This run uses the IHP SG13G2 PDK with a modified .lib file. The gates' delay, capacitance and power values were changed, so the results differ from those of the original IHP SG13G2. The other PDK files (.lef, .gds, wire RC) are unchanged.

`src/rtl/iter_shift_if.sv`:
```
// iter_shift_if: request/result bundle for iter_shift_ctrl.
// The master drives the request; the slave (the shifter) returns status and the result.
interface iter_shift_if #(
    parameter int DATA_WIDTH  = 64,
    parameter int SHAMT_WIDTH = $clog2(DATA_WIDTH)
);
    logic                   start;
    logic [1:0]             op;
    logic [DATA_WIDTH-1:0]  in_data;
    logic [SHAMT_WIDTH-1:0] shamt;
    logic                   busy;
    logic                   done;
    logic [DATA_WIDTH-1:0]  out_data;

    modport master (output start, op, in_data, shamt, input busy, done, out_data);
    modport slave  (input start, op, in_data, shamt, output busy, done, out_data);
endinterface

```
`src/rtl/iter_shift_ctrl.sv`:
```
// iter_shift_ctrl: iterative LSL/LSR/ASR shifter moving two bits per cycle (one on an odd final step).
// Define ITER_SHIFT_ROR_EN to make op=11 a rotate-right; otherwise op=11 passes in_data through.
module iter_shift_ctrl #(
    parameter int DATA_WIDTH  = 64,
    parameter int SHAMT_WIDTH = $clog2(DATA_WIDTH)
) (
    input logic         clk,
    input logic         reset_n,
    iter_shift_if.slave bus
);
    typedef enum logic [1:0] {IDLE, SHIFT, DONE} state_t;
    typedef enum logic [1:0] {LSL, LSR, ASR, ROR} op_t;

    state_t                 state, state_nx;
    op_t                    op_q;
    logic [DATA_WIDTH-1:0]  work, shifted;
    logic [SHAMT_WIDTH-1:0] rem, rem_nx;
    logic [1:0]             fill;
    logic                   two, accept, pass;

    assign accept = bus.start && state != SHIFT;
    assign two    = |rem[SHAMT_WIDTH-1:1];
    assign rem_nx = two ? rem - SHAMT_WIDTH'(2) : rem - SHAMT_WIDTH'(1);
`ifdef ITER_SHIFT_ROR_EN
    assign pass = 1'b0;
    // rotate: the bits leaving the LSB side re-enter at the top
    assign fill = op_q == ASR ? {2{work[DATA_WIDTH-1]}} : op_q == ROR ? work[1:0] : 2'b00;
`else
    assign pass = bus.op == 2'b11;
    assign fill = op_q == ASR ? {2{work[DATA_WIDTH-1]}} : 2'b00;
`endif

    always_comb begin
        shifted = op_q == LSL
            ? (two ? {work[DATA_WIDTH-3:0], 2'b00} : {work[DATA_WIDTH-2:0], 1'b0})
            : (two ? {fill, work[DATA_WIDTH-1:2]} : {fill[0], work[DATA_WIDTH-1:1]});
        state_nx = state;
        if (state == SHIFT)
            state_nx = rem_nx == '0 ? DONE : SHIFT;
        else if (!bus.start)
            state_nx = IDLE;
        else
            state_nx = (pass || bus.shamt == '0) ? DONE : SHIFT;
    end

    always_ff @(posedge clk or negedge reset_n) begin
        if (!reset_n) begin
            state <= IDLE;
            op_q  <= LSL;
            rem   <= '0;
            work  <= '0;
        end else begin
            state <= state_nx;
            if (accept) begin
                work <= bus.in_data;
                rem  <= pass ? '0 : bus.shamt;
                op_q <= op_t'(bus.op);
            end else if (state == SHIFT) begin
                work <= shifted;
                rem  <= rem_nx;
            end
        end
    end

    assign bus.busy     = state == SHIFT;
    assign bus.done     = state == DONE;
    assign bus.out_data = work;
endmodule

```
`src/flat_wrapper.sv`:
```
// flat-port wrapper written by rule: the top's interface ports become plain ports
module iter_shift_ctrl_flat 
#(
    parameter int DATA_WIDTH  = 64,
    parameter int SHAMT_WIDTH = $clog2(DATA_WIDTH)
)
  (clk, reset_n, bus_start, bus_op, bus_in_data, bus_shamt, bus_busy, bus_done, bus_out_data);
  iter_shift_if #(.DATA_WIDTH(DATA_WIDTH), .SHAMT_WIDTH(SHAMT_WIDTH)) bus_i ();
  input logic clk;
  input logic reset_n;
  input wire logic [$bits(bus_i.start)-1:0] bus_start;
  input wire logic [$bits(bus_i.op)-1:0] bus_op;
  input wire logic [$bits(bus_i.in_data)-1:0] bus_in_data;
  input wire logic [$bits(bus_i.shamt)-1:0] bus_shamt;
  output wire logic [$bits(bus_i.busy)-1:0] bus_busy;
  output wire logic [$bits(bus_i.done)-1:0] bus_done;
  output wire logic [$bits(bus_i.out_data)-1:0] bus_out_data;
  assign bus_i.start = bus_start;
  assign bus_i.op = bus_op;
  assign bus_i.in_data = bus_in_data;
  assign bus_i.shamt = bus_shamt;
  assign bus_busy = bus_i.busy;
  assign bus_done = bus_i.done;
  assign bus_out_data = bus_i.out_data;
  iter_shift_ctrl #(.DATA_WIDTH(DATA_WIDTH), .SHAMT_WIDTH(SHAMT_WIDTH)) u_core (.clk(clk), .reset_n(reset_n), .bus(bus_i));
endmodule
```
`config.mk`:
```
export PLATFORM = ihp-sg13g2
export DESIGN_NAME = iter_shift_ctrl_flat
export DESIGN_NICKNAME = d
export VERILOG_FILES = /design/src/rtl/iter_shift_if.sv /design/src/rtl/iter_shift_ctrl.sv /design/src/flat_wrapper.sv
export SDC_FILE = /design/constraint.sdc
export NUM_CORES = 1
export LEC_CHECK = 0
export BUFFER_PORTS_ARGS = -buffer_cell sg13g2_buf_1
export CELL_PAD_IN_SITES_DETAIL_PLACEMENT = 1
export CELL_PAD_IN_SITES_GLOBAL_PLACEMENT = 1
export CORE_ASPECT_RATIO = 1.4
export CORE_MARGIN = 22
export CORE_UTILIZATION = 35
export DETAILED_ROUTE_END_ITERATION = 10
export GPL_ROUTABILITY_DRIVEN = 1
export LIB_FILES = /design/modified/sg13g2_stdcell_typ_1p20V_25C.lib
export MAX_ROUTING_LAYER = Metal4
export PLACE_DENSITY = 0.76
export SLEW_MARGIN = 0
export SYNTH_ARGS = -nofsm -noshare
export SYNTH_HDL_FRONTEND = slang
export SYNTH_SLANG_ARGS = --single-unit
```
`constraint.sdc`:
```
create_clock -name clk -period 1.5 [get_ports clk]
set_clock_uncertainty 0.15 [all_clocks]
set_input_delay 0.3 -clock clk [delete_from_list [all_inputs] [get_ports clk]]
set_output_delay 0.3 -clock clk [all_outputs]
set_load 0.02 [all_outputs]
```
`ihp-sg13g2_excerpts/config.mk`:
```
# Some lines of ihp-sg13g2/config.mk
# A value set with ?= is a default, which the design's own settings replace.
export DONT_USE_CELLS += \
sg13g2_lgcp_1 \
sg13g2_sighold \
sg13g2_slgcp_1 \
sg13g2_dfrbp_2
export IO_PLACER_V ?= Metal2
export IO_PLACER_H ?= Metal3
export MIN_ROUTING_LAYER    ?= Metal2
export MAX_ROUTING_LAYER    ?= Metal5
```
`ihp-sg13g2_excerpts/tech.lef`:
```
# Some lines of ihp-sg13g2/lef/sg13g2_tech.lef
LAYER Metal2
  TYPE ROUTING ;
  DIRECTION VERTICAL ;
  PITCH 0.48 ;
  WIDTH 0.20 ;
END Metal2
LAYER Metal3
  TYPE ROUTING ;
  DIRECTION HORIZONTAL ;
  PITCH 0.42 ;
  WIDTH 0.20 ;
END Metal3
LAYER Metal4
  TYPE ROUTING ;
  DIRECTION VERTICAL ;
  PITCH 0.48 ;
  WIDTH 0.20 ;
END Metal4
LAYER Metal5
  TYPE ROUTING ;
  DIRECTION HORIZONTAL ;
  PITCH 0.42 ;
  WIDTH 0.20 ;
END Metal5
# Some lines of ihp-sg13g2/lef/sg13g2_stdcell.lef
SITE CoreSite
  CLASS CORE ;
  SIZE 0.48 BY 3.78 ;
END CoreSite
```
`ihp-sg13g2_excerpts/setRC.tcl`:
```
# Some lines of ihp-sg13g2/setRC.tcl
# kohm/um and pF/um, for estimates until the routed wires are extracted.
set_layer_rc -layer Metal2 -resistance 2.53519E-03 -capacitance 1.69121E-04
set_layer_rc -layer Metal3 -resistance 1.54329E-03 -capacitance 1.82832E-04
set_layer_rc -layer Metal4 -resistance 6.31424E-04 -capacitance 1.66454E-04
set_layer_rc -layer Metal5 -resistance 6.84051E-04 -capacitance 8.57431E-05
set_wire_rc -signal -resistance 2.07259E-03 -capacitance 1.73072E-04
set_wire_rc -clock -resistance 2.48603E-03 -capacitance 1.44812E-04
```
`ihp-sg13g2_excerpts/modified/cells.lib`:
```
/* Modified .lib (not the original IHP SG13G2 values) */
/* Excerpt of the modified library that the flow read. It holds, for a selection of cell families,
   the type with the most instances after synthesis of the first run. Some cells of the worst setup
   path after layout of the first run are included. Delay tables are given for some arcs of that
   path, cut to the rows and columns near its slews and loads. Of an arc's conditions, only those
   that set its delay on the path are kept. Further tables are examples, with their first few index
   points only. Everything else is left out. */
/* /design/modified/sg13g2_stdcell_typ_1p20V_25C.lib (modified) */
library (sg13g2_stdcell_typ_1p20V_25C) {
  delay_model : table_lookup;
  capacitive_load_unit (1,pf);
  leakage_power_unit : "1pW";
  time_unit : "1ns";
  voltage_unit : "1V";
  nom_voltage : 1.2;
  power_lut_template (POWER_7x7ds1) {
    variable_1 : input_transition_time;
    variable_2 : total_output_net_capacitance;
  }
  lu_table_template (TIMING_DELAY_7x7ds1) {
    variable_1 : input_net_transition;
    variable_2 : total_output_net_capacitance;
  }
  power_lut_template (passive_POWER_7x1ds1) {
    variable_1 : input_transition_time;
  }
  cell (sg13g2_a221oi_1) {
    area : 14.5152;
    cell_leakage_power : 186.27;
    pin (Y) {
      direction : "output";
      function : "!((A1*A2)+(B1*B2)+C1)";
      max_capacitance : 0.3;
      internal_power () {
        related_pin : "C1";
        rise_power (POWER_7x7ds1) {
          index_1 ("0.0186, 0.0966, 0.174");
          index_2 ("0.001, 0.0234");
          values ( \
            "0.00201086, 0.00217946", \
            "0.00193355, 0.00205051", \
            "0.00200617, 0.00205318" \
          );
        }
      }
    }
    pin (A1) {
      direction : "input";
      capacitance : 0.00415317;
    }
    pin (A2) {
      direction : "input";
      capacitance : 0.00420346;
    }
    pin (B1) {
      direction : "input";
      capacitance : 0.00409434;
    }
    pin (B2) {
      direction : "input";
      capacitance : 0.00422883;
    }
    pin (C1) {
      direction : "input";
      capacitance : 0.00399826;
    }
  }
  cell (sg13g2_a22oi_1) {
    area : 10.8486;
    pin (Y) {
      direction : "output";
      function : "!((A1*A2)+(B1*B2))";
      max_capacitance : 0.3;
      timing () {
        related_pin : "B2";
        timing_sense : negative_unate;
        timing_type : combinational;
        when : "(A1 * !A2)";
        cell_rise (TIMING_DELAY_7x7ds1) {
          index_1 ("0.0966, 0.174, 0.3294");
          index_2 ("0.001, 0.0234, 0.039");
          values ( \
            "0.0767183, 0.216653, 0.307048", \
            "0.0944001, 0.250369, 0.341671", \
            "0.118289, 0.310258, 0.410019" \
          );
        }
      }
    }
    pin (A1) {
      direction : "input";
      capacitance : 0.00434505;
    }
    pin (A2) {
      direction : "input";
      capacitance : 0.00433397;
    }
    pin (B1) {
      direction : "input";
      capacitance : 0.00425302;
    }
    pin (B2) {
      direction : "input";
      capacitance : 0.00422155;
    }
  }
  cell (sg13g2_and2_1) {
    area : 9.072;
    cell_leakage_power : 191.278;
    pin (X) {
      direction : "output";
      function : "(A*B)";
      max_capacitance : 0.3;
    }
    pin (A) {
      direction : "input";
      capacitance : 0.00355958;
    }
    pin (B) {
      direction : "input";
      capacitance : 0.00355057;
    }
  }
  cell (sg13g2_and2_2) {
    area : 10.8864;
    pin (X) {
      direction : "output";
      function : "(A*B)";
      max_capacitance : 0.6;
      timing () {
        related_pin : "B";
        timing_sense : positive_unate;
        timing_type : combinational;
        cell_rise (TIMING_DELAY_7x7ds1) {
          index_1 ("0.0186, 0.0966");
          index_2 ("0.0468, 0.078");
          values ( \
            "0.177355, 0.224906", \
            "0.21441, 0.262019" \
          );
        }
      }
    }
    pin (A) {
      direction : "input";
      capacitance : 0.0035541;
    }
    pin (B) {
      direction : "input";
      capacitance : 0.00357451;
    }
  }
  cell (sg13g2_buf_1) {
    area : 7.2576;
    pin (X) {
      direction : "output";
      function : "A";
      max_capacitance : 0.3;
      timing () {
        related_pin : "A";
        timing_sense : positive_unate;
        timing_type : combinational;
        cell_rise (TIMING_DELAY_7x7ds1) {
          index_1 ("0.0966, 0.174");
          index_2 ("0.001, 0.0234");
          values ( \
            "0.0912717, 0.164151", \
            "0.114167, 0.187857" \
          );
        }
      }
    }
    pin (A) {
      direction : "input";
      capacitance : 0.002535;
    }
  }
  cell (sg13g2_buf_2) {
    area : 9.072;
    cell_leakage_power : 274.133;
    pin (X) {
      direction : "output";
      function : "A";
      max_capacitance : 0.6;
      timing () {
        related_pin : "A";
        timing_sense : positive_unate;
        timing_type : combinational;
        cell_fall (TIMING_DELAY_7x7ds1) {
          index_1 ("0.0186, 0.0966");
          index_2 ("0.001, 0.0468");
          values ( \
            "0.0671525, 0.134825", \
            "0.107062, 0.176164" \
          );
        }
      }
    }
    pin (A) {
      direction : "input";
      capacitance : 0.00293357;
    }
  }
  cell (sg13g2_buf_8) {
    area : 23.5872;
    pin (X) {
      direction : "output";
      function : "A";
      max_capacitance : 2.4;
      timing () {
        related_pin : "A";
        timing_sense : positive_unate;
        timing_type : combinational;
        cell_rise (TIMING_DELAY_7x7ds1) {
          index_1 ("0.0966, 0.174");
          index_2 ("0.001, 0.1872, 0.312");
          values ( \
            "0.103046, 0.184465, 0.232554", \
            "0.130104, 0.213682, 0.261668" \
          );
        }
      }
    }
    pin (A) {
      direction : "input";
      capacitance : 0.00959367;
    }
  }
  cell (sg13g2_dfrbpq_1) {
    area : 48.9888;
    cell_leakage_power : 433.939;
    pin (Q) {
      direction : "output";
      function : "IQ";
      max_capacitance : 0.3;
    }
    pin (CLK) {
      direction : "input";
      capacitance : 0.00387755;
      internal_power () {
        rise_power (passive_POWER_7x1ds1) {
          index_1 ("0.0186, 0.0966");
          values ( \
            "0.00983165, 0.00948784" \
          );
        }
      }
    }
    pin (D) {
      direction : "input";
      capacitance : 0.00198747;
    }
    pin (RESET_B) {
      direction : "input";
      capacitance : 0.00712132;
    }
    ff (IQ,IQN) {
      clear : "RESET_B'";
      clocked_on : "CLK";
      next_state : "D";
    }
  }
  cell (sg13g2_dfrbpq_2) {
    area : 50.8032;
    pin (Q) {
      direction : "output";
      function : "IQ";
      max_capacitance : 0.6;
      timing () {
        related_pin : "CLK";
        timing_sense : non_unate;
        timing_type : rising_edge;
        cell_fall (TIMING_DELAY_7x7ds1) {
          index_1 ("0.0186, 0.0966, 0.174");
          index_2 ("0.001, 0.0468");
          values ( \
            "0.145113, 0.199377", \
            "0.177805, 0.232006", \
            "0.199829, 0.254026" \
          );
        }
      }
    }
    pin (CLK) {
      direction : "input";
      capacitance : 0.00389068;
    }
    pin (D) {
      direction : "input";
      capacitance : 0.00199259;
    }
    pin (RESET_B) {
      direction : "input";
      capacitance : 0.00718301;
    }
    ff (IQ,IQN) {
      clear : "RESET_B'";
      clocked_on : "CLK";
      next_state : "D";
    }
  }
  cell (sg13g2_inv_1) {
    area : 5.4432;
    cell_leakage_power : 48.5125;
    pin (Y) {
      direction : "output";
      function : "!(A)";
      max_capacitance : 0.3;
      timing () {
        related_pin : "A";
        timing_sense : negative_unate;
        timing_type : combinational;
        cell_rise (TIMING_DELAY_7x7ds1) {
          index_1 ("0.0186, 0.0966");
          index_2 ("0.001, 0.0234, 0.039");
          values ( \
            "0.0162461, 0.0670686, 0.101228", \
            "0.0314684, 0.100629, 0.13615" \
          );
        }
      }
    }
    pin (A) {
      direction : "input";
      capacitance : 0.0029248;
    }
  }
  cell (sg13g2_mux2_1) {
    area : 18.144;
    cell_leakage_power : 231.559;
    pin (X) {
      direction : "output";
      function : "(!S*A0)+(S*A1)";
      max_capacitance : 0.3;
      timing () {
        related_pin : "A0";
        timing_sense : positive_unate;
        timing_type : combinational;
        cell_rise (TIMING_DELAY_7x7ds1) {
          index_1 ("0.0186, 0.0966, 0.174");
          index_2 ("0.001, 0.0234");
          values ( \
            "0.0699862, 0.132546", \
            "0.101446, 0.1643", \
            "0.122854, 0.1865" \
          );
        }
      }
      internal_power () {
        related_pin : "S";
        rise_power (POWER_7x7ds1) {
          index_1 ("0.0186, 0.0966, 0.174");
          index_2 ("0.001, 0.0234");
          values ( \
            "0.00508299, 0.00529613", \
            "0.00503184, 0.00523417", \
            "0.00501437, 0.00517705" \
          );
        }
      }
    }
    pin (A0) {
      direction : "input";
      capacitance : 0.00389277;
    }
    pin (A1) {
      direction : "input";
      capacitance : 0.00403845;
    }
    pin (S) {
      direction : "input";
      capacitance : 0.00707043;
    }
  }
  cell (sg13g2_nand2_1) {
    area : 7.2576;
    cell_leakage_power : 86.9328;
    pin (Y) {
      direction : "output";
      function : "!(A*B)";
      max_capacitance : 0.3;
    }
    pin (A) {
      direction : "input";
      capacitance : 0.0034054;
    }
    pin (B) {
      direction : "input";
      capacitance : 0.00351418;
    }
  }
  cell (sg13g2_nand2b_1) {
    area : 9.072;
    pin (Y) {
      direction : "output";
      function : "!(!A_N*B)";
      max_capacitance : 0.3;
      timing () {
        related_pin : "A_N";
        timing_sense : positive_unate;
        timing_type : combinational;
        cell_fall (TIMING_DELAY_7x7ds1) {
          index_1 ("0.0186, 0.0966, 0.174");
          index_2 ("0.001, 0.0234, 0.039");
          values ( \
            "0.0670358, 0.169794, 0.238359", \
            "0.101498, 0.204891, 0.27362", \
            "0.122879, 0.22659, 0.295321" \
          );
        }
      }
    }
    pin (A_N) {
      direction : "input";
      capacitance : 0.00264577;
    }
    pin (B) {
      direction : "input";
      capacitance : 0.00356994;
    }
  }
  cell (sg13g2_nor2_1) {
    area : 7.2576;
    cell_leakage_power : 109.459;
    pin (Y) {
      direction : "output";
      function : "!(A+B)";
      max_capacitance : 0.3;
      timing () {
        related_pin : "A";
        timing_sense : negative_unate;
        timing_type : combinational;
        cell_rise (TIMING_DELAY_7x7ds1) {
          index_1 ("0.0186, 0.0966");
          index_2 ("0.001, 0.0234");
          values ( \
            "0.0440453, 0.181563", \
            "0.0688911, 0.214242" \
          );
        }
      }
    }
    pin (A) {
      direction : "input";
      capacitance : 0.00297987;
    }
    pin (B) {
      direction : "input";
      capacitance : 0.00286068;
    }
  }
  cell (sg13g2_o21ai_1) {
    area : 9.072;
    cell_leakage_power : 169.698;
    pin (Y) {
      direction : "output";
      function : "!((A1+A2)*B1)";
      max_capacitance : 0.3;
      timing () {
        related_pin : "A1";
        timing_sense : negative_unate;
        timing_type : combinational;
        cell_rise (TIMING_DELAY_7x7ds1) {
          index_1 ("0.0186, 0.0966, 0.174");
          index_2 ("0.001, 0.0234");
          values ( \
            "0.046789, 0.156539", \
            "0.0667438, 0.179222", \
            "0.0797188, 0.198635" \
          );
        }
      }
    }
    pin (A1) {
      direction : "input";
      capacitance : 0.00316926;
    }
    pin (A2) {
      direction : "input";
      capacitance : 0.00314016;
    }
    pin (B1) {
      direction : "input";
      capacitance : 0.00301705;
    }
  }
  cell (sg13g2_or2_1) {
    area : 9.072;
    cell_leakage_power : 91.916;
    pin (X) {
      direction : "output";
      function : "(A+B)";
      max_capacitance : 0.3;
      timing () {
        related_pin : "A";
        timing_sense : positive_unate;
        timing_type : combinational;
        cell_rise (TIMING_DELAY_7x7ds1) {
          index_1 ("0.0186, 0.0966, 0.174");
          index_2 ("0.001, 0.0234, 0.039");
          values ( \
            "0.0383294, 0.0831919, 0.112726", \
            "0.0636007, 0.108819, 0.13839", \
            "0.079898, 0.125708, 0.15525" \
          );
        }
      }
    }
    pin (A) {
      direction : "input";
      capacitance : 0.00288844;
    }
    pin (B) {
      direction : "input";
      capacitance : 0.00268763;
    }
  }
  cell (sg13g2_xnor2_1) {
    area : 14.5152;
    cell_leakage_power : 303.837;
    pin (Y) {
      direction : "output";
      function : "!(A^B)";
      max_capacitance : 0.3;
      timing () {
        related_pin : "A";
        timing_sense : non_unate;
        timing_type : combinational;
        cell_rise (TIMING_DELAY_7x7ds1) {
          index_1 ("0.0186, 0.0966");
          index_2 ("0.001, 0.0234");
          values ( \
            "0.0576599, 0.1976", \
            "0.0868541, 0.231698" \
          );
        }
      }
    }
    pin (A) {
      direction : "input";
      capacitance : 0.00601532;
    }
    pin (B) {
      direction : "input";
      capacitance : 0.00544449;
    }
  }
}
```
# results with the modified .lib
## After elaboration in Yosys (flattened, before gate mapping)

Cells that the tools add are included.
W data, S select, Z words.

| operators by class | value |
|---|---|
| $add $sub $neg | 2 |
| multiply operators | 0 |
| divide/modulo/power cells | 0 |
| $lt $le $gt $ge | 0 |
| equal/unequal tests | 6 |
| shift operators | 0 |
| muxes and demuxes | 14 |
| bitwise gates (word level) | 0 |
| reduce and logical (&&, ||, !) cells | 8 |

Operator list:

| operator | number |
|---|---|
| $mux W64 | 5 |
| $mux W6 | 4 |
| $logic_not A6 Y1 | 2 |
| $mux W2 | 5 |
| $eq A2 B2 Y1 const B | 3 |
| $sub A6 B1 Y6 const B | 1 |
| $sub A6 B2 Y6 const B | 1 |
| $reduce_or A5 Y1 | 1 |
| $ne A4 B4 Y1 const B | 1 |
| $eq A2 B1 Y1 const B | 1 |
| $logic_not A2 Y1 | 1 |
| $ne A2 B1 Y1 const B | 1 |
| $reduce_and A2 Y1 | 1 |
| $reduce_bool A2 Y1 | 1 |
| $logic_and A1 B1 Y1 | 1 |
| $logic_or A1 B1 Y1 | 1 |

| word-level totals | value |
|---|---|
| register bits after elaboration | 74 |
| bits in latches | 0 |
| bits in writable memories | 0 |
| memory bits (read-only) | 0 |
| input port bits | 75 |
| output and inout bits | 66 |
| word-level logic and storage cells | 35 |
| memories kept | 0 |

## Logic depth before layout (Yosys ltp)

Gate-level depths: netlist of the first run.

| depth | value |
|---|---|
| word-level depth | 6 |
| gate-level depth with buffers | 9 |
| gate-level depth less buffers | 6 |

## Worst setup path before layout of the first run

OpenSTA, ideal clock, no wires.

| timing | value |
|---|---|
| path type | register to register |
| from | reg u_core.rem[1] |
| to | reg u_core.work[7], in the netlist u_core.bus.out_data[7] |
| setup time | 0.115 ns |
| data arrival time | 1.010 ns |
| required time | 1.235 ns |
| path slack | 0.225 ns |
| cell stages (with the launch flop) | 9 |
| buffers on the path | 3 |
| clock period less this slack | 1.275 ns |
| cells stage by stage | dfrbpq_1 -> or2_1 -> buf_4 -> or2_1 -> buf_8 -> buf_4 -> mux2_1 -> a221oi_1 -> a22oi_1 |

| on the way | value |
|---|---|
| word-level cells in the longest chain between the ends | 5 |
| elaborated cells on any way between the ends | 6 |
| classes of those cells | mux: 5; reduce/logical: 1 |

RTL lines:

| item | RTL line | source |
|---|---|---|
| from (decl) | iter_shift_ctrl.sv:17 | `logic [SHAMT_WIDTH-1:0] rem, rem_nx;` |
| from (signal assigned) | iter_shift_ctrl.sv:56 | `rem <= pass ? '0 : bus.shamt;` |
| from (signal assigned) | iter_shift_ctrl.sv:60 | `rem <= rem_nx;` |
| $reduce_or A5 Y1 (*) | iter_shift_ctrl.sv:22 | `assign two = \|rem[SHAMT_WIDTH-1:1];` |
| $mux W64 (on tied branches) | iter_shift_ctrl.sv:36, iter_shift_ctrl.sv:35 |  |
| $mux W64 (*) | iter_shift_ctrl.sv:35 | `? (two ? {work[DATA_WIDTH-3:0], 2'b00} : {work[DATA_WIDTH-2:0], 1'b0})` |
| $mux W64 (*) | iter_shift_ctrl.sv:58 | `end else if (state == SHIFT) begin` |
| $mux W64 (*) | iter_shift_ctrl.sv:54 | `if (accept) begin` |
| to (signal assigned) | iter_shift_ctrl.sv:55 | `work <= bus.in_data;` |
| to (signal assigned) | iter_shift_ctrl.sv:59 | `work <= shifted;` |
| to (decl) | iter_shift_ctrl.sv:16 | `logic [DATA_WIDTH-1:0] work, shifted;` |

Every way passes the cells marked *; elsewhere a longest branch is shown, timed or not. The select of a mux whose other input is x is not followed.
A chain may end at the register's enable or synchronous reset.

## Worst setup path after layout of the first run

| timing | value |
|---|---|
| from | reg u_core.state[1] |
| to | reg u_core.work[3], in the netlist u_core.bus.out_data[3] |

| on the way | value |
|---|---|
| word-level cells in the longest chain between the ends | 3 |
| elaborated cells on any way between the ends | 5 |
| classes of those cells | eq/ne: 2; mux: 1; reduce/logical: 2 |

RTL lines:

| item | RTL line | source |
|---|---|---|
| from (decl) | iter_shift_ctrl.sv:14 | `state_t state, state_nx;` |
| from (signal assigned) | iter_shift_ctrl.sv:53 | `state <= state_nx;` |
| $ne A2 B1 Y1 | iter_shift_ctrl.sv:21 | `assign accept = bus.start && state != SHIFT;` |
| $logic_and A1 B1 Y1 | iter_shift_ctrl.sv:21 |  |
| $mux W64 / $reduce_bool A2 Y1 (equally long branches) | n/a |  |

Parallel ways exist; a longest one is shown, timed or not.

## The excerpt's cells in the synthesized netlist of the first run

Instances and area:

| cell | number | area of all instances (um^2) |
|---|---|---|
| a221oi_1 | 84 | 1219.3 |
| inv_1 | 81 | 440.9 |
| dfrbpq_1 | 74 | 3625.2 |
| a22oi_1 | 73 | 791.9 |
| nand2_1 | 63 | 457.2 |
| mux2_1 | 37 | 671.3 |
| buf_2 | 24 | 217.7 |
| o21ai_1 | 24 | 217.7 |
| nor2_1 | 24 | 174.2 |
| nand2b_1 | 20 | 181.4 |
| buf_8 | 12 | 283.0 |
| buf_1 | 11 | 79.8 |
| and2_1 | 5 | 45.4 |
| or2_1 | 3 | 27.2 |
| xnor2_1 | 1 | 14.5 |
| other types (14) | 101 | 1045.1 |
| all cells | 637 | 9492.0 |

## Slew, load and delay along the final worst setup path of the first run

Loads are pin plus wire capacitance. Wire resistance can move a delay away from a plain table lookup.

| start of the path | value |
|---|---|
| path type | register to register |
| launch clock arrival | 0.3464 ns |

Arcs:

| cell | arc | edge in and out | input wire delay (ns) | input slew (ns) | output load (pF) | arc delay (ns) | output arrival (ns) |
|---|---|---|---|---|---|---|---|
| dfrbpq_2 | CLK -> Q | rise -> fall | 0.0000 | 0.0337 | 0.0128 | 0.1654 | 0.5118 |
| nand2b_1 | A_N -> Y | fall -> fall | 0.0001 | 0.0286 | 0.0101 | 0.1132 | 0.6251 |
| buf_2 | A -> X | fall -> fall | 0.0000 | 0.0773 | 0.0260 | 0.1345 | 0.7596 |
| a21oi_2 | A2 -> Y | fall -> rise | 0.0003 | 0.0580 | 0.0263 | 0.1409 | 0.9008 |
| buf_8 | A -> X | rise -> rise | 0.0002 | 0.1351 | 0.0284 | 0.1286 | 1.0296 |
| and2_2 | B -> X | rise -> rise | 0.0002 | 0.0354 | 0.0632 | 0.2095 | 1.2393 |
| buf_1 | A -> X | rise -> rise | 0.0011 | 0.1502 | 0.0070 | 0.1269 | 1.3673 |
| a221oi_1 | A2 -> Y | rise -> fall | 0.0001 | 0.0458 | 0.0081 | 0.0989 | 1.4663 |
| a22oi_1 | B2 -> Y | fall -> rise | 0.0002 | 0.1110 | 0.0080 | 0.1248 | 1.5913 |

| at the end point | value |
|---|---|
| data arrival time | 1.5914 ns |
| required time | 1.5757 ns |
| path slack | -0.0157 ns |

# results with the modified .lib
==> flow_summary.json, run 1 <==
{
  "status": "complete, but fails checks",
  "violations": "max-fanout violations, negative setup slack",
  "timing.final.ws_setup_ns": -0.0157,
  "vdd_drop_max_mv": 10.5,
  "root_buffer": "buf_8",
  "rsz0062_at_grt": "true",
  "place_congestion": 0.677,
  "setup_viol": 1,
  "start_util_pct": 35.5,
  "ctsLongestPathBuffers": 2,
  "syn-num-nets": 712,
  "fmaxAchievable_mhz": 660,
  "path_max_fanout": 6,
  "r2r-end": "u_core.bus.out_data[3]$_DFFE_PN0P_",
  "grt_pass1_vias": 6118,
  "synth_cell_type_count": 29,
  "numClockSinks": 74,
  "vias": 5901,
  "drt-pass1-iter-count": 5,
  "dp_slack_ns": -0.163,
  "hpwlAfterDp_um": 23400,
  "ys_ff_latch": 74,
  "core_area_um2": 26700,
  "powerDensity_nw_per_um2": 996,
  "worstHoldStart": "bus_shamt[3]",
  "cts_max_level": 4,
  "synth_comb_area_leader": "compound AO/OA/AOI/OAI gates",
  "synth-main-ff-cell": "dfrbpq_1",
  "grt_pass1_wl_um": 46100,
  "fin_crit_sh_pct": 101,
  "grt_usage_pct": 13.0,
  "rrSetupSlack_ns": -0.02,
  "cts_tree": "done",
  "drive_gt1_share_pct": 13.4,
  "synth_common_cells": "a221oi_1 (84), inv_1 (81), dfrbpq_1 (74)",
  "ant_nets": 0,
  "fin_util_pct": 46.1,
  "ios": 141,
  "nets": 946,
  "worst_pin_slew_ns": 0.306,
  "drt_iter0_drc": 398,
  "synthCells": 637,
  "synth_mux_area_share_pct": 7.07,
  "grt_max_degree": 17,
  "die_y_um": 239,
  "reg2reg_depth": 8,
  "wl_metal2_um": 16700,
  "die-area_um2": 43800,
  "max_slew_margin_pct": 87.8,
  "hp-class": "primary input to register",
  "ys_warn_count": 1,
  "total_power_mw": 12.3,
  "ys_seq_area_share_pct": 38.2,
  "via_per_inst": 6.74,
  "top_layer_used": "Metal4",
  "synthTopCellsByArea": "dfrbpq_1 (38%), a221oi_1 (13%), a22oi_1 (8.3%)",
  "numPortBuffers": 140,
  "r2r-start": "u_core.state[1]$_DFF_PN0_",
  "fillCellCount": 1903,
  "metal4WireLength_um": 1350,
  "cp-end-kind": "register",
  "hold_slack_ns": 0.0286,
  "worst_setup_path_start_kind": "register",
  "cp-endpoint": "u_core.bus.out_data[3]$_DFFE_PN0P_",
  "dieWidth_um": 183,
  "hold_violations": 0,
  "post-route-min-period_ns": 1.52,
  "leakage_nw": 1390,
  "syn_to_final_growth_pct": 30.0,
  "wl_metal3_um": 12500,
  "worstPathArrival_ns": 1.59,
  "yosys.area_share.simple_pct": 11.1,
  "synth_compound_gate_area_share_pct": 30.7,
  "tns_ns": -0.0157,
  "diodes": 0,
  "critPathRequiredTime_ns": 1.58,
  "numCtsBuffers": 17,
  "avgSynthCellArea_um2": 14.9,
  "tap_cells": 0,
  "critPathKind": "register to register",
  "drv_cap": 0,
  "drv_slew": 0,
  "gr-total-overflow": 0,
  "startpoint": "u_core.state[1]$_DFF_PN0_",
  "synth_top_area_cell": "dfrbpq_1",
  "wl_um": 30600,
  "syn-cell-area_um2": 9490,
  "yosys.area.top_type_share_pct": 38.2,
  "post-route-drc-count": 0,
  "antenna_found_initial": 0,
  "synth_xor_area_share_pct": 0.153,
  "clk_latency_ns": 0.35,
  "synth_most_common_cell": "a221oi_1",
  "rows": 51,
  "drv_fanout": 1,
  "wl_per_cell_um": 35.0,
  "clk_pin_slew_ns": 0.03
}
[timing repair]
action                     in CTS  in global routing
hold endpoints to repair        3                  0
setup endpoints to repair      21                 60
setup buffers                   1                  4
resized for setup              17                 34
hold buffers                    3                  0
pin swaps                       1                 28
[worst max-delay path, cell delays in order, from the launching register on]
cell,delay [ns]
dfrbpq_2,0.17
nand2b_1,0.11
buf_2,0.13
a21oi_2,0.14
buf_8,0.13
and2_2,0.21
buf_1,0.13
a221oi_1,0.10
a22oi_1,0.12
[metrics by stage]
stage	std cells	instance area, um2
floorplan	637	9490
finish	875	12300
global route	875	12300
CTS	871	12100
global placement	844	11100
detailed placement	844	11100
[logic make-up after synthesis]
logic type	Yosys count
AOI/OAI and AO/OA	253
xor gates and xnor gates	1
buffers and inverters	141
DFF	74
muxes	37
and+or+nand+nor	131
[layer usage]
layer   vias up  GRT usage [%]
Metal5        -              -
Metal4        0          0.143
Metal3      201           13.4
Metal2     2815           25.3
Metal1     2885              -
[cells in the final DEF, fill, tap and decap left out]
master and count:
nand2_2 11, buf_4 22, dfrbpq_1 73, inv_1 80, buf_16 18, buf_2 28
or2_1 3, a21o_1 8, and2_2 2, nor2_2 2, dlygate4sd3_1 3, and2_1 3
nand2_1 52, or3_1 1, inv_4 1, buf_1 198, nor4_1 1, nand3_1 2
a21oi_2 2, and3_1 1, a21oi_1 62, o21ai_1 24, mux2_1 37, nor2b_1 3
nor2_1 24, a221oi_1 84, nor3_1 3, nand2b_1 20, a22oi_1 73, or4_1 1
buf_8 29, dfrbpq_2 1, nand4_1 1, xnor2_1 1, nor2b_2 1
[how the worst min path moves through the flow]
stage | to | cells after the start | slack (ns)
CTS | u_core.rem[3]$_DFFE_PN0P_ | 3 | 0.02
global placement | u_core.rem[5]$_DFFE_PN0P_ | 2 | 0.14
global route | u_core.rem[3]$_DFFE_PN0P_ | 3 | 0.02
finish | u_core.rem[3]$_DFFE_PN0P_ | 3 | 0.03
floorplan | u_core.rem[1]$_DFFE_PN0P_ | 1 | 0.11
detailed placement | u_core.rem[5]$_DFFE_PN0P_ | 2 | 0.14
[power breakdown]
group	switching (mW)	internal, mW	total (mW)
logic	3.99	1.62	5.61
clock network	0.837	0.963	1.80
registers	1.18	3.71	4.89
total	6.01	6.29	12.3
[cell type report]
type | count | area, um2 | share of cell area (%)
clock buffers | 23 | 836 | 6.78
inverters | 81 | 446 | 3.62
multi-input cells | 422 | 4710 | 38.2
flip-flops and latches | 74 | 3630 | 29.4
repair buffers | 275 | 2720 | 22.1
[sequential cells by signal (all words and copies together), names as in the netlist]
name and cells:
u_core.op_q 2, u_core.bus.out_data 64, u_core.state 2, u_core.rem 6
(Power assumes the default switching activity.)
==> run 2: changes to the inputs <==
Settings changed: BUFFER_PORTS_ARGS -buffer_cell sg13g2_buf_1 to -buffer_cell sg13g2_buf_4.
# results with the modified .lib
==> run 2 against run 1 <==
Worst setup slack better by 0.024 ns. Cell area grew 7.5%. Routed wire length grew 0.78%. Die area stayed put. Count of clock-buffer cells in the layout did not move. The flow finishes with violations (max-fanout violations). Combinational power rose by 3.9%.
==> flow_summary.json, run 2 (synthesis results as in run 1) <==
{
  "drv_cap": 0,
  "hp-class": "primary input to register",
  "holdPathStages": 3,
  "max_slew_margin_pct": 89.4,
  "tap_cells": 0,
  "setup_viol": 0,
  "path_max_fanout": 8,
  "grt_usage_pct": 13.0,
  "critPathKind": "register to register",
  "core_area_um2": 26700,
  "hold_violations": 0,
  "clk_pin_slew_ns": 0.03,
  "rows": 51,
  "final_common_cell": "buf_4",
  "die-area_um2": 43800,
  "fin_crit_sh_pct": 99.5,
  "drt-pass1-iter-count": 4,
  "hpwlAfterDp_um": 24500,
  "via_per_inst": 6.84,
  "die_y_um": 239,
  "fmaxAchievable_mhz": 670,
  "rrSetupSlack_ns": 0.008,
  "post-route-drc-count": 0,
  "cts_tree": "done",
  "worstPathArrival_ns": 1.56,
  "root_buffer": "buf_8",
  "r2r-end": "u_core.bus.out_data[5]$_DFFE_PN0P_",
  "cp-end-kind": "register",
  "gr-total-overflow": 0,
  "dieWidth_um": 183,
  "fin_util_pct": 49.6,
  "grt_pass1_vias": 6118,
  "vias": 6003,
  "drt_iter0_drc": 450,
  "dp_slack_ns": -0.0807,
  "reg2reg_depth": 9,
  "worst_setup_path_start_kind": "register",
  "diodes": 0,
  "startpoint": "u_core.state[1]$_DFF_PN0_",
  "vdd_drop_max_mv": 14.5,
  "status": "complete, but fails checks",
  "wl_um": 30900,
  "syn_to_final_growth_pct": 39.7,
  "whs_endpoint": "u_core.rem[4]$_DFFE_PN0P_",
  "nets": 949,
  "powerDensity_nw_per_um2": 946,
  "timing.final.ws_setup_ns": 0.00815,
  "final_cell_mix": "buf_4 (160), a221oi_1 (84), inv_1 (80), dfrbpq_1 (74), a22oi_1 (73)",
  "start_util_pct": 35.5,
  "drive_gt1_share_pct": 28.9,
  "ant_nets": 0,
  "leakage_nw": 1340,
  "wl_per_cell_um": 35.1,
  "hold_slack_ns": 0.0253,
  "drv_slew": 0,
  "violations": "max-fanout violations",
  "drv_fanout": 1,
  "r2r-start": "u_core.state[1]$_DFF_PN0_",
  "grt_pass1_wl_um": 46300,
  "ctsLongestPathBuffers": 2,
  "numPortBuffers": 140,
  "worst_pin_slew_ns": 0.266,
  "largest_reg_flops": 64,
  "cts_max_level": 4,
  "antenna_found_initial": 0,
  "place_congestion": 0.678,
  "place_area_um2": 12100,
  "clk_latency_ns": 0.35,
  "stdcell_area_um2": 13300,
  "post-route-min-period_ns": 1.49,
  "numCtsBuffers": 17,
  "ios": 141,
  "numClockSinks": 74,
  "grt_max_degree": 17,
  "worstHoldStart": "bus_shamt[4]",
  "critPathRequiredTime_ns": 1.57
}
==> run 2: cell types whose count changed in the layout (fill, tap and decap cells not counted), sizes merged <==
cell and change:
dlygate4sd3 +2, buf +1
==> run 2: metrics by stage <==
step                power [mW]  TNS [ns]  std cells
CTS                       12.5    -0.166        874
global route              13.3    -0.118        878
floorplan                 8.06         0        637
finish                    12.6         0        878
global placement          10.2         0        843
detailed placement        10.5    -0.558        843
==> run 2: timing repair <==
| action | in CTS | in global routing |
|---|---|---|
| resized for setup | 24 | 20 |
| setup endpoints to repair | 17 | 64 |
| pin swaps | 3 | 5 |
| hold endpoints to repair | 4 | 1 |
| hold buffers | 4 | 1 |
| setup buffers | 4 | 4 |
==> run 2: critical path, stage by stage, from the launching register on <==
cell and delay [ns]:
dfrbpq_1 0.16, nand2b_2 0.14, buf_2 0.11, a21oi_2 0.10, buf_8 0.12, buf_8 0.08
buf_8 0.08, buf_4 0.13, a22oi_1 0.11, a221oi_1 0.18
==> run 2: worst max path at each step <==
stage | end | slack (ns)
2_1_floorplan | u_core.bus.out_data[7]$_DFFE_PN0P_ | 0.22
3_3_place_gp | u_core.bus.out_data[8]$_DFFE_PN0P_ | 0.01
3_5_place_dp | u_core.bus.out_data[48]$_DFFE_PN0P_ | -0.08
4_1_cts | u_core.bus.out_data[48]$_DFFE_PN0P_ | -0.04
5_1_grt | u_core.bus.out_data[5]$_DFFE_PN0P_ | -0.04
6_report | u_core.bus.out_data[5]$_DFFE_PN0P_ | 0.008
==> run 2: cell type report <==
cell class	count	area, um2
fillers	1837	13500
flip-flops and latches	74	3630
inverters	81	443
multi-input cells	422	4680
clock buffers	23	836
repair buffers	278	3680
==> run 2: power by group <==
part	internal (mW)	total [mW]	switching (mW)
combinational	1.84	5.83	3.99
clock	0.963	1.78	0.817
sequential	3.70	4.94	1.23
total	6.51	12.6	6.04
==> run 2: routing by layer <==
layer   GRT usage [%]  vias to the layer above  wire length, um
Metal2           25.7                     2874            17100
Metal1              -                     2898                -
Metal5              -                        -                0
Metal4          0.245                        0             1440
Metal3           12.9                      231            12300
==> run 3: changes to the inputs <==
--- a/config.mk
+++ b/config.mk
@@ -10,5 +10,4 @@
 export CELL_PAD_IN_SITES_GLOBAL_PLACEMENT = 1
 export CORE_ASPECT_RATIO = 1.4
-export CORE_MARGIN = 22
 export CORE_UTILIZATION = 35
 export DETAILED_ROUTE_END_ITERATION = 10
==> constraint.sdc (replaced) <==
create_clock -name clk -period 1.5 [get_ports clk]
set_clock_uncertainty 0.15 [all_clocks]
set_input_delay 0.375 -clock clk [delete_from_list [all_inputs] [get_ports clk]]
set_output_delay 0.375 -clock clk [all_outputs]
set_load 0.02 [all_outputs]
# results with the modified .lib
==> run 3 against run 2 <==
The run ends with max-fanout violations, negative setup slack unresolved. Largest cell class unchanged. Non-clock buffer count rose by 10. Sequential power hardly changed. Global-route usage up 1.6 points. Count of clock-buffer cells in the layout is the same. Critical endpoint is now u_core.bus.out_data[9]$_DFFE_PN0P_. Critical path depth unchanged. Largest power group unchanged. Utilization up 2.1 points. First-iteration DRC count is 33% higher. Worst setup slack got worse by 0.094 ns. Worst hold slack better by 0.033 ns.
==> flow_summary.json, run 3 (synthesis results as in run 1) <==
{
  "vias": 6269,
  "drt_iter0_drc": 598,
  "diodes": 0,
  "wl_metal3_um": 12400,
  "root_buffer": "buf_8",
  "setup_viol": 2,
  "instances_no_fill": 888,
  "wl_per_cell_um": 35.9,
  "violations": "max-fanout violations, negative setup slack",
  "fillCellCount": 1798,
  "grt_pass1_vias": 6118,
  "nets": 959,
  "vdd_drop_max_mv": 19.4,
  "numCtsBuffers": 17,
  "place_area_um2": 12100,
  "total_power_mw": 13.2,
  "hold_slack_ns": 0.0587,
  "wl_metal2_um": 17100,
  "timing.final.ws_setup_ns": -0.0861,
  "via_per_inst": 7.06,
  "critPathRequiredTime_ns": 1.56,
  "status": "complete, but fails checks",
  "worstPathArrival_ns": 1.64,
  "tap_cells": 0,
  "ios": 141,
  "regArea_um2": 3630,
  "cp-end-kind": "register",
  "die-area_um2": 40000,
  "post-route-min-period_ns": 1.59,
  "largest_reg_flops": 64,
  "clk_latency_ns": 0.36,
  "ctsHoldBuffers": 0,
  "syn_to_final_growth_pct": 45.5,
  "holdPathStages": 3,
  "drv_fanout": 1,
  "ant_nets": 0,
  "wl_um": 31800,
  "stdcell_area_um2": 13800,
  "drive_gt1_share_pct": 30.1,
  "core_area_um2": 26700,
  "post-route-drc-count": 0,
  "cts_tree": "done",
  "drv_slew": 0,
  "worst_setup_path_start_kind": "register",
  "grt_usage_pct": 14.6,
  "rsz0062_at_grt": "true",
  "start_util_pct": 35.5,
  "final_cell_mix": "buf_4 (158), a221oi_1 (84), inv_1 (80), dfrbpq_1 (74), a22oi_1 (73)",
  "dieWidth_um": 174,
  "cts_max_level": 4,
  "leakage_nw": 1300,
  "fmaxAchievable_mhz": 630,
  "hp-class": "primary input to register",
  "clk_pin_slew_ns": 0.03,
  "die_y_um": 230,
  "metal4WireLength_um": 2330,
  "rows": 51,
  "fin_crit_sh_pct": 106,
  "powerDensity_nw_per_um2": 954,
  "gr-total-overflow": 0,
  "antenna_found_initial": 0,
  "ctsLongestPathBuffers": 2,
  "max_slew_margin_pct": 85.7,
  "worst_pin_slew_ns": 0.358,
  "hold_violations": 0,
  "grt_max_degree": 17,
  "multi_input_area_um2": 4700,
  "rrSetupSlack_ns": -0.09,
  "numClockSinks": 74,
  "numPlacedInstances": 841,
  "place_congestion": 0.640,
  "grt_pass1_wl_um": 46700,
  "drt-pass1-iter-count": 6,
  "critPathKind": "register to register",
  "drv_cap": 0,
  "numPortBuffers": 140,
  "path_max_fanout": 7,
  "final_common_cell": "buf_4",
  "tns_ns": -0.0878,
  "reg2reg_depth": 9,
  "hpwlAfterDp_um": 24000
}
[run 3: changes by cell type in the layout (fill, tap and decap cells not counted), moves of 5 or more]
cell           change
dlygate4sd3_1      -5
buf_2             -11
buf_1              +6
buf_8             +14
buf_16             +8
[run 3: per-stage QoR]
| step | setup slack (ns) | utilization, % |
|---|---|---|
| final | -0.0861 | 51.7 |
| after global routing | -0.139 | 51.7 |
| after CTS | -0.0547 | 49.0 |
| after detailed placement | -0.121 | 45.3 |
| after global placement | -0.0489 | 45.3 |
| after floorplan | 0.174 | - |
[run 3: layout make-up]
cell class / instances / area share (%)
Sequential cell: 74 / 26.2
Inverter: 81 / 3.28
Multi-Input combinational cell: 422 / 34.0
Clock buffer: 23 / 6.05
Timing Repair Buffer: 288 / 30.4
[run 3: power breakdown]
group / switching, mW / internal [mW]
Combinational: 4.20 / 2.21
Sequential: 1.27 / 3.70
Clock: 0.832 / 0.964
[run 3: final timing paths]
kind,startpoint,end
max in group asynchronous,reset_n,u_core.bus.out_data[33]$_DFFE_PN0P_
hold reg to reg,u_core.rem[1]$_DFFE_PN0P_,u_core.rem[1]$_DFFE_PN0P_
setup reg to reg,u_core.state[1]$_DFF_PN0_,u_core.bus.out_data[9]$_DFFE_PN0P_
min in group asynchronous,reset_n,u_core.bus.out_data[9]$_DFFE_PN0P_
hold / removal,bus_shamt[1],u_core.rem[1]$_DFFE_PN0P_
setup / recovery,u_core.state[1]$_DFF_PN0_,u_core.bus.out_data[9]$_DFFE_PN0P_
[run 3: worst max-delay path: stages, from the launching register on]
cell and delay (ns):
dfrbpq_1 0.15, nand2b_2 0.16, buf_8 0.13, buf_16 0.08, a21oi_2 0.11, buf_8 0.13, buf_16 0.09, buf_16 0.08
a22oi_1 0.09, a221oi_1 0.23
[run 3: what timing repair did]
| action | CTS | global route |
|---|---|---|
| setup buffers | 4 | 21 |
| endpoints found under the setup margin | 51 | 55 |
| resized for setup | 26 | 64 |
| pin swaps | 3 | 27 |
[run 3: metal layers]
metal / vias to the layer above / GRT usage (%) / share of wire, %
Metal4: 0 / 0.336 / 7.3
Metal5: - / - / 0
Metal2: 3031 / 29.7 / 54
Metal3: 330 / 14.0 / 39
Metal1: 2908 / - / -
